File: config.mk
export PLATFORM = asap7
export DESIGN_NAME = program_loader
export DESIGN_NICKNAME = d
export VERILOG_FILES = /design/src/rtl/loader_pkg.sv /design/src/rtl/program_loader_word_assembler.sv /design/src/rtl/program_loader.sv
export SDC_FILE = /design/constraint.sdc
export NUM_CORES = 1
export LEC_CHECK = 0
export BUFFER_PORTS_ARGS = -buffer_cell BUFx2_ASAP7_75t_R
export CORE_MARGIN = 2
export CORE_UTILIZATION = 49
export CORNER = BC
export DETAILED_ROUTE_END_ITERATION = 8
export GPL_TIMING_DRIVEN = 0
export PLACE_DENSITY = 0.85
export SYNTH_ARGS = -nofsm -noshare
export SYNTH_HDL_FRONTEND = slang
export SYNTH_SLANG_ARGS = --single-unit
File: constraint.sdc
# times in ps, capacitances in fF
create_clock -name clk -period 205 [get_ports clk]
set_clock_uncertainty 20 [all_clocks]
set_input_delay 30.75 -clock clk [delete_from_list [all_inputs] [get_ports clk]]
set_output_delay 30.75 -clock clk [all_outputs]
set_load 10 [all_outputs]
File: src/rtl/loader_pkg.sv
// Shared definitions for the program loader: FSM state encoding and default
// timing/address constants.
package loader_pkg;

    typedef enum logic [1:0] {
        S_IDLE    = 2'd0,
        S_COLLECT = 2'd1,
        S_WRITE   = 2'd2,
        S_DONE    = 2'd3
    } loader_state_t;

    localparam int LOADER_ADDR_STEP  = 4;
    localparam int LOADER_WRITE_HOLD = 2;

    function automatic int bytes_per_word(input int data_w);
        return data_w / 8;
    endfunction

endpackage

File: src/rtl/program_loader_word_assembler.sv
// Packs a byte stream into big-endian words; the first byte lands in the top lane.
// word/word_valid are combinational so the FSM can act on the final byte's edge.
module word_assembler
    import loader_pkg::*;
#(
    parameter int DATA_W = 32
) (
    input  logic              clk,
    input  logic              clr,
    input  logic              flush,
    input  logic              byte_en,
    input  logic [7:0]        byte_data,
    output logic [DATA_W-1:0] word,
    output logic              word_valid
);

    localparam int NB    = bytes_per_word(DATA_W);
    localparam int IDX_W = (NB > 1) ? $clog2(NB) : 1;

    logic [IDX_W-1:0]  idx;
    logic [DATA_W-1:0] shreg;

    assign word       = DATA_W'({shreg, byte_data});
    assign word_valid = byte_en && (idx == IDX_W'(NB - 1));

    always_ff @(posedge clk) begin
        if (clr || flush) begin
            idx   <= '0;
            shreg <= '0;
        end else if (byte_en) begin
            shreg <= word;
            idx   <= word_valid ? '0 : idx + IDX_W'(1);
        end
    end

endmodule

File: src/rtl/program_loader.sv
// Program-load initiator: assembles host bytes into words and holds each write
// for WRITE_HOLD cycles so the half-rate core clock samples it.
//   state   | meaning
//   IDLE    | waiting for start
//   COLLECT | accepting bytes of the current word
//   WRITE   | prog_write held for WRITE_HOLD cycles
//   DONE    | one-cycle completion pulse
module program_loader
    import loader_pkg::*;
#(
    parameter int ADDR_W     = 8,
    parameter int DATA_W     = 32,
    parameter int ADDR_STEP  = LOADER_ADDR_STEP,
    parameter int WRITE_HOLD = LOADER_WRITE_HOLD
) (
    input  logic              clk,
    input  logic              clr,
    input  logic              start,
    input  logic [ADDR_W-1:0] base_addr,
    input  logic [7:0]        word_count,
    input  logic              byte_valid,
    input  logic [7:0]        byte_data,
    output logic              byte_ready,
    output logic              prog_write,
    output logic [ADDR_W-1:0] prog_addr,
    output logic [DATA_W-1:0] prog_data,
    output logic              busy,
    output logic              done,
    output logic [DATA_W-1:0] checksum
);

    localparam int HOLD_W = $clog2(WRITE_HOLD + 1);

    loader_state_t     state, state_nxt;
    logic [HOLD_W-1:0] hold_cnt;
    logic [ADDR_W-1:0] addr;
    logic [7:0]        remaining;
    logic              byte_en;
    logic              start_acc;
    logic [DATA_W-1:0] word;
    logic              word_valid;

    // byte_ready is only ever high in COLLECT, so it alone qualifies acceptance
    assign byte_en   = byte_ready && byte_valid;
    assign start_acc = (state == S_IDLE) && start;

    word_assembler #(.DATA_W(DATA_W)) u_asm (
        .clk        (clk),
        .clr        (clr),
        .flush      (start_acc),
        .byte_en    (byte_en),
        .byte_data  (byte_data),
        .word       (word),
        .word_valid (word_valid)
    );

    always_comb begin
        state_nxt = state;
        unique case (state)
            S_IDLE:    if (start) state_nxt = (word_count != 8'd0) ? S_COLLECT : S_DONE;
            S_COLLECT: if (word_valid) state_nxt = S_WRITE;
            S_WRITE:   if (hold_cnt == '0) state_nxt = (remaining == 8'd1) ? S_DONE : S_COLLECT;
            S_DONE:    state_nxt = S_IDLE;
            default:   state_nxt = S_IDLE;
        endcase
    end

    always_ff @(posedge clk) begin
        if (clr) begin
            state      <= S_IDLE;
            hold_cnt   <= '0;
            addr       <= '0;
            remaining  <= '0;
            byte_ready <= 1'b0;
            prog_write <= 1'b0;
            prog_addr  <= '0;
            prog_data  <= '0;
            busy       <= 1'b0;
            done       <= 1'b0;
            checksum   <= '0;
        end else begin
            state      <= state_nxt;
            byte_ready <= (state_nxt == S_COLLECT);
            prog_write <= (state_nxt == S_WRITE);
            busy       <= (state_nxt == S_COLLECT) || (state_nxt == S_WRITE);
            done       <= (state_nxt == S_DONE);
            unique case (state)
                S_IDLE: if (start) begin
                    addr      <= base_addr;
                    remaining <= word_count;
                    checksum  <= '0;
                end
                S_COLLECT: if (word_valid) begin
                    prog_addr <= addr;
                    prog_data <= word;
                    checksum  <= checksum ^ word;
                    hold_cnt  <= HOLD_W'(WRITE_HOLD - 1);
                end
                S_WRITE: begin
                    if (hold_cnt == '0) begin
                        addr      <= addr + ADDR_W'(ADDR_STEP);
                        remaining <= remaining - 8'd1;
                    end else begin
                        hold_cnt <= hold_cnt - HOLD_W'(1);
                    end
                end
                default: ;
            endcase
        end
    end

endmodule

==> impl_metrics.ini, run 1 <==
[status]
status = complete, no violations

[synth]
ys_ff_latch = 122
synth.most_common_cell = DFFHQNx1
ys.flop_type = DFFHQNx1
syn-num-nets = 700
synth_warnings = 1
async_flop_share_pct = 0
synth_top_cells_by_count = DFFHQNx1 (122), INVx1 (115), OA211x2 (71)
yosysUniqueCellTypes = 37
ys_top_cells_by_area = DFFHQNx1 (42%), OA211x2 (9.8%), AO21x1 (6.9%)
synthCells = 672
synth_top_area_cell = DFFHQNx1
syn-cell-area_sq_um = 84.4
yosysSeqAreaShare_pct = 42.1
synth_top_area_share_pct = 42.1
syn_avg_cell_area_sq_um = 0.126

[global_routing]
grt_pass1_vias = 6404
grt_max_degree = 17
globalRouteOverflowTotal = 0
grt_usage_pct = 8.44
grt_pass1_wl_mm = 3.25

[cells_and_area]
num_antenna_cells = 0
nNetsFinal = 912
area_growth_pct = 27.4
final_cells = 991
drive_gt1_share_pct = 44.6

[clocking]
root_buffer = BUFx4
cts_buffers = 17
clockBufferDepth = 2
clock-sinks = 122
h-tree-depth = 4
clk_latency_ps = 62
clkSlewWorstSetupHoldPaths_ps = 11
tritoncts = built

[placed_design]
dp_slack_ps = -11.5
io_buffers = 102
placed_cells = 870
gp_congestion = 0.583
place_hpwl_mm = 1.51

[power]
cellPowerDensity_mw_per_mm2 = 21400
p_leak_nw = 74.4
worst_ir_drop_vdd_v = 0.00791
power_mw = 2.30

[timing]
max_freq_mhz = 4890
rsz0062_at_grt = true
max_slew_margin_pct = 80.7
period_minus_slack_ps = 205
finalSetupViolations = 0
fin_setup_tns_ps = 0
slew_violations = 0
period_share_pct = 99.8
finalHoldViolations = 0
worst_slew_pin_slew_ps = 61.9
layout_setup_ws_ps = 0.450

[detailed_routing]
post_drt_wl_per_cell_microns = 2.15
vias_per_cell = 7.23
drc = 0
drtAntennaViolNets = 0
dr_total_vias = 7167
drt_wl_total_mm = 2.13
first_pass_iters = 4
drt-initial-drc-count = 182

[flow_run]
drv_cap = 0

[die]
dieHeight_microns = 17.1
design.core.area_sq_um = 169
num_rows = 48
die_w_microns = 17.1
num_io_pins = 104
start_util_pct = 49.9
dieArea_sq_um = 293

[setup_path]
path_class = register to register
cp_top_family = simple AND/OR/NAND/NOR gates
cp_cell_sequence = OR2x2, OR5x1, BUFx6f, BUFx3, NAND2x1, OA211x2
cp_slowest_cell = DFFHQNx1
crit_required_ps = 237
critical-path-max-stage-delay_ps = 43
critPathBufInv = 2
crit_path_start_kind = register
cp_max_fo = 10
crit_arrival_ps = 237
crit_path_end_kind = register

[hold_path]
hold_class = input port to register
[metal layers]
metal / track usage (%) / part of all wire [%] / wire, microns
M6: 0 / 0 / 0
M5: 1.82 / 2.6 / 55
M2: 18.3 / 37 / 780
M3: 17.3 / 49 / 1060
M4: 3.42 / 11 / 241
M7: 0 / 0 / 0
[worst paths after layout]
path | startpoint | end | depth (start not counted) | slack (ps)
min | byte_data[3] | u_asm.shreg[3] | 4 | 2
min reg2reg | addr[6] | addr[6] | 1 | 28
max reg2reg | u_asm.idx[1] | prog_data[26] | 6 | 0.5
max | u_asm.idx[1] | prog_data[26] | 6 | 0.5
[layout make-up]
cell class              count  area, sq um
inverters                 118         5.26
fillers                   795         61.8
plain buffers              58         5.53
well taps                  96         2.80
clock buffers              28         5.51
repair buffers            193         14.3
flip-flops and latches    122         35.6
clock inverters             2        0.175
multi-input cells         374         38.4
[cell usage in the layout (no fill, tap or decap), types with 3 or more instances in the layout]
cell	n
AND4x1	7
NAND3x1	4
NOR2x1	3
AO32x1	5
NAND2x1	38
BUFx4f	7
BUFx6f	10
AND5x1	32
OA211x2	71
AO21x1	67
DFFHQNx1	122
OR2x2	11
INVx1	115
BUFx2	220
AO21x2	6
OAI21x1	14
AND3x1	41
OR3x1	32
OA21x2	10
AND2x2	10
BUFx10	16
AOI21x1	5
OR4x1	3
BUFx3	18
BUFx12	3
[sequential cells by signal (all words and copies together) (netlist names)]
signal       count
addr             8
busy             1
byte_ready       1
checksum        32
done             1
hold_cnt         2
prog_addr        8
prog_data       32
prog_write       1
remaining        8
state            2
u_asm.idx        2
u_asm.shreg     24
[kinds of logic after synthesis]
| logic type | synth area share, % |
|---|---|
| AOI/OAI and AO/OA | 24.3 |
| and+or+nand+nor | 21.0 |
| buffers and inverters | 12.4 |
| DFF | 42.1 |
| xor gates and xnor gates | 0.190 |
[per-stage QoR]
stage / hold WS (ps) / cell area, sq um / utilization [%]
2_1_floorplan: 18.4 / 84.5 / -
3_3_place_gp: 27.0 / 94.7 / 55.9
3_5_place_dp: 27.0 / 94.7 / 55.9
4_1_cts: 1.17 / 106 / 62.9
5_1_grt: 0.0156 / 108 / 63.5
6_report: 2.48 / 108 / 63.5
[power by group]
group / switching (mW) / total (mW) / internal [mW]
combinational: 0.130 / 0.241 / 0.111
sequential: 0.0156 / 0.940 / 0.924
clock: 0.376 / 1.12 / 0.747
[worst min-delay path: cells and delay by family]
family	cells	cell delay [ps]
buffers and inverters	2	25
AO/OA/AOI/OAI	1	16
AND/OR/NAND/NOR	1	12
[timing repair]
action / CTS / global route
gates cloned: 0 / 1
resized for setup: 4 / 7
hold buffers: 78 / 0
pin swaps: 0 / 1
endpoints found under the setup margin: 45 / 63
hold endpoints to repair: 44 / 0
setup buffers: 3 / 9
Power figures use the tool's default switching activity.
==> run 2, diff against run 1 <==
--- a/config.mk
+++ b/config.mk
@@ -6,12 +6,12 @@
 export NUM_CORES = 1
 export LEC_CHECK = 0
 export BUFFER_PORTS_ARGS = -buffer_cell BUFx2_ASAP7_75t_R
-export CORE_MARGIN = 2
 export CORE_UTILIZATION = 49
 export CORNER = BC
 export DETAILED_ROUTE_END_ITERATION = 8
 export GPL_TIMING_DRIVEN = 0
 export PLACE_DENSITY = 0.85
+export REMOVE_ABC_BUFFERS = 1
 export SYNTH_ARGS = -nofsm -noshare
 export SYNTH_HDL_FRONTEND = slang
 export SYNTH_SLANG_ARGS = --single-unit
==> run 2 against run 1 <==
- the run now ends with negative setup slack unresolved
- critical path depth unchanged
- sequential power about the same
- routed wire length rose by 4.5%
- clock-buffer cell count is 1 higher
==> impl_metrics.ini, run 2 (synthesis gave the netlist of run 1 again) <==
[power]
cellPowerDensity_mw_per_mm2 = 21000
worst_ir_drop_vdd_v = 0.00668
p_leak_nw = 80.2

[setup_path]
crit_path_end_kind = register
startpoint = state[0]
cp_max_fo = 7
reg2reg_setup_slack_ps = -10
r2r_cells = 6
crit_required_ps = 244
rr_startpoint = state[0]
path_class = register to register
crit_path_start_kind = register
reg2reg_to = prog_data[7]
crit_arrival_ps = 254
crit_end = prog_data[7]

[detailed_routing]
dr_total_vias = 7391
drtAntennaViolNets = 0
vias_per_cell = 7.52
drc = 0
drt_wl_total_mm = 2.23
drt-initial-drc-count = 278
post_drt_wl_per_cell_microns = 2.27
first_pass_iters = 4

[cells_and_area]
num_antenna_cells = 0
postLayoutCellArea_sq_um = 112
largestRegisters = checksum: 32 flops, prog_data: 32 flops, u_asm.shreg: 24 flops
most-common-layout-cells = BUFx2 (175), DFFHQNx1 (119), INVx1 (113)
fin_util_pct = 66.2
layout_commonest_cell = BUFx2
area_growth_pct = 32.8
nNetsFinal = 903
drive_gt1_share_pct = 45.5

[clocking]
cts_buffers = 17
clockBufferDepth = 2
clkSlewWorstSetupHoldPaths_ps = 10
h-tree-depth = 4
clock-sinks = 122
root_buffer = BUFx4
clk_latency_ps = 61
tritoncts = built

[placed_design]
dp_slack_ps = -157
gp_congestion = 0.544
place_hpwl_mm = 1.07
placed_area_sq_um = 91.3
io_buffers = 103

[die]
num_io_pins = 104
num_rows = 48
dieHeight_microns = 15.1
die_w_microns = 15.1
design.core.area_sq_um = 169
start_util_pct = 49.9
dieArea_sq_um = 229

[timing]
finalHoldViolations = 0
fin_setup_tns_ps = -264
max_slew_margin_pct = 73.1
period_share_pct = 105
worst_slew_pin_slew_ps = 86.2
period_minus_slack_ps = 215
layout_setup_ws_ps = -9.95
rsz0062_at_grt = true
max_freq_mhz = 4650
finalSetupViolations = 60
slew_violations = 0

[global_routing]
grt_usage_pct = 11.8
grt_max_degree = 62
globalRouteOverflowTotal = 0
grt_pass1_wl_mm = 3.41
grt_pass1_vias = 6663

[status]
status = complete, but fails checks
violations = negative setup slack

[hold_path]
hold_depth = 4
hold_class = input port to register

[flow_run]
drv_cap = 0
-- run 2: cell count changes in the layout (fill, tap and decap cells not counted), moves of 4 or more --
cell and delta:
BUFx3 +4, NAND2x2 +4, BUFx2 -45, BUFx6f +14
BUFx16f +5, NAND2x1 -4, BUFx8 +4, AND5x2 +5
-- run 2: how the worst min path moves through the flow --
stage	startpoint	end	slack [ps]
2_1_floorplan	clr	addr[3]	5
3_3_place_gp	remaining[5]	remaining[5]	27
3_5_place_dp	remaining[5]	remaining[5]	28
4_1_cts	clr	addr[7]	-2
5_1_grt	clr	remaining[2]	0.8
6_report	byte_data[5]	u_asm.shreg[5]	1
-- run 2: area by class of cell --
type                       instances  area (sq um)
clock inverter                     2         0.146
fill                             741          57.2
tap                               96          2.80
sequential                       122          35.7
multi-input combinational        382          41.0
inverter                         118          5.42
timing repair inverter             1        0.0875
clock buffer                      29          5.63
timing repair buffer             233          21.4
-- run 2: power breakdown --
part / total [mW] / switching, mW / internal (mW)
Clock: 1.13 / 0.374 / 0.758
Sequential: 0.942 / 0.0172 / 0.925
Combinational: 0.275 / 0.141 / 0.134
Total: 2.35 / 0.532 / 1.82
-- run 2: critical path: stages (launching register included) --
cell and delay (ps):
DFFHQNx3 51, BUFx6f 17, OR5x2 39, BUFx6f 18, BUFx4f 20, OR2x2 17
OA211x2 25
-- run 2: per-stage QoR --
step	power (mW)	hold WS [ps]	cells
2_1_floorplan	1.10	5.48	614
3_3_place_gp	1.14	27.3	813
3_5_place_dp	1.15	27.6	818
4_1_cts	2.33	-2.19	974
5_1_grt	2.39	0.834	983
6_report	2.35	1.17	983
-- run 2: timing repair --
| item | CTS | global route |
|---|---|---|
| cloned | 16 | 2 |
| hold buffers | 74 | 2 |
| pin swaps | 12 | 44 |
| endpoints found under the setup margin | 123 | 101 |
| setup buffers | 35 | 9 |
| endpoints found under the hold margin | 43 | 2 |
| gates resized for setup | 41 | 27 |
-- run 2: per-layer routing --
| layer | global-route usage [%] | up-vias | wire length [microns] |
|---|---|---|---|
| M1 | - | 2770 | - |
| M3 | 25.1 | 646 | 1130 |
| M4 | 3.48 | 89 | 281 |
| M2 | 25.8 | 3884 | 763 |
| M5 | 2.54 | 2 | 55 |
| M7 | 0 | - | 0 |
| M6 | 0 | 0 | 1 |
==> run 3, diff against run 2 <==
--- a/config.mk
+++ b/config.mk
@@ -10,6 +10,7 @@
 export CORNER = BC
 export DETAILED_ROUTE_END_ITERATION = 8
 export GPL_TIMING_DRIVEN = 0
+export HOLD_SLACK_MARGIN = 8.0
 export PLACE_DENSITY = 0.85
 export REMOVE_ABC_BUFFERS = 1
 export SYNTH_ARGS = -nofsm -noshare
==> run 3 against run 2 <==
- the flow still finishes with violations (negative setup slack)
- hold slack lost 0.49 ps
- core utilization rose by 0.50 points
- clock power about the same
- register-to-register slack about the same
- sequential share of layout area down 0.24 points
- design area rose by 0.75%
- largest power group unchanged
==> impl_metrics.ini, run 3 (synthesis gave the netlist of run 1 again) <==
[status]
status = complete, but fails checks
violations = negative setup slack

[clocking]
clockBufferDepth = 2
cts_buffers = 17
tritoncts = built
clk_latency_ps = 62
clkSlewWorstSetupHoldPaths_ps = 12
h-tree-depth = 4
root_buffer = BUFx4
clock-sinks = 122

[setup_path]
cp_slowest_cell = AND5x1
reg2reg_to = prog_data[2]
r2r_cells = 6
cp_top_family = buffers and inverters
critPathBufInv = 7
crit_path_start_kind = input port
rr_startpoint = state[0]
crit_required_ps = 234
reg2reg_setup_slack_ps = -9
crit_end = checksum[18]
critical-path-max-stage-delay_ps = 38
cpMostUsedCell = BUFx2
worst-path-stages = 9
cp_cell_sequence = BUFx2, BUFx2, BUFx2, BUFx2, INVx3, BUFx16f, BUFx16f, AND5x1, AO21x1
path_class = input port to register
crit_arrival_ps = 247
cp_max_fo = 61
startpoint = clr
crit_path_end_kind = register

[timing]
max_freq_mhz = 4590
period_minus_slack_ps = 218
worst_slew_pin_slew_ps = 94.5
period_share_pct = 106
max_slew_margin_pct = 70.5
layout_setup_ws_ps = -12.7
finalSetupViolations = 62
rsz0062_at_grt = true
whs_ps = 0.685
slew_violations = 0
finalHoldViolations = 0

[global_routing]
grt_usage_pct = 11.8
grt_max_degree = 62
grt_pass1_wl_mm = 3.43
globalRouteOverflowTotal = 0
grt_pass1_vias = 6707

[die]
num_io_pins = 104
die_w_microns = 15.1
design.core.area_sq_um = 169
dieHeight_microns = 15.1
dieArea_sq_um = 229
start_util_pct = 49.9
num_rows = 48

[power]
p_leak_nw = 80.7
worst_ir_drop_vdd_v = 0.00690
power_mw = 2.35
cellPowerDensity_mw_per_mm2 = 20800

[detailed_routing]
first_pass_iters = 4
drt-initial-drc-count = 302
drc = 0
wl_m4_microns = 292
wl_m3_mm = 1.12
drtAntennaViolNets = 0
wl_m2_microns = 737
dr_total_vias = 7416
drt_wl_total_mm = 2.21
vias_per_cell = 7.45
post_drt_wl_per_cell_microns = 2.22

[cells_and_area]
fillers = 744
num_antenna_cells = 0
multi_input_area_sq_um = 41.0
nNetsFinal = 915
final-seq-area_sq_um = 35.7
drive_gt1_share_pct = 46.3
area_growth_pct = 33.8
largestRegisters = checksum: 32 flops, prog_data: 32 flops, u_asm.shreg: 24 flops
layout_commonest_cell = BUFx2
most-common-layout-cells = BUFx2 (189), DFFHQNx1 (119), INVx1 (113)
postLayoutCellArea_sq_um = 113

[placed_design]
gp_congestion = 0.544
io_buffers = 103
placed_area_sq_um = 91.3
place_hpwl_mm = 1.07

[hold_path]
hold_class = input port to register

[flow_run]
drv_cap = 0
-- run 3: cell types whose count changed in the layout (fill, tap and decap cells not counted), sizes merged --
| cell | previous run | this run |
|---|---|---|
| BUF | 262 | 274 |
-- run 3: how the worst min path moves through the flow --
stage                            start            to  slack, ps  depth (start not counted)
after floorplan                    clr       addr[3]          5                          1
after global placement    remaining[5]  remaining[5]         27                          2
after detailed placement  remaining[5]  remaining[5]         28                          2
after CTS                          clr       addr[7]         -2                          5
after global routing               clr       addr[7]        0.2                          5
final                              clr  remaining[2]        0.7                          5
-- run 3: per-layer routing --
metal | part of all wire (%) | global-route usage, %
M2 | 33 | 25.8
M6 | 0 | 0
M4 | 13 | 3.48
M3 | 51 | 24.9
M7 | 0 | 0
M5 | 2.6 | 2.90
-- run 3: cell type report --
| class | instances | share of cell area (%) |
|---|---|---|
| multi-input cells | 382 | 36.3 |
| flip-flops and latches | 122 | 31.6 |
| repair buffers | 245 | 19.6 |
| clock buffers | 29 | 4.98 |
| inverters | 118 | 4.80 |
| well taps | 96 | 2.48 |
| clock inverters | 2 | 0.129 |
| repair inverters | 1 | 0.0774 |
-- run 3: worst reg2reg max path: stages, from the launching register on --
cell and delay [ps]:
DFFHQNx3 51, BUFx6f 17, OR5x2 40, BUFx6f 18
BUFx16f 24, OR2x2 18, OA211x2 24
-- run 3: repair_timing --
item / in CTS / in global routing
hold buffers: 86 / 3
hold endpoints to repair: 45 / 8
setup buffers: 35 / 8
cloned: 16 / 2
setup endpoints to repair: 123 / 102
resized for setup: 41 / 26
pin swaps: 12 / 42
-- run 3: stage by stage --
stage	instances	setup WS [ps]	setup TNS, ps	util (%)
6_report	995	-12.7	-322	66.7
5_1_grt	995	-11.4	-442	66.7
4_1_cts	986	-7.90	-145	65.5
3_5_place_dp	818	-157	-13382	53.9
3_3_place_gp	813	-271	-28185	52.9
2_1_floorplan	614	-203	-19842	-
-- run 3: power breakdown --
group	switching (mW)	internal (mW)
logic	0.142	0.138
clock network	0.374	0.758
registers	0.0172	0.925
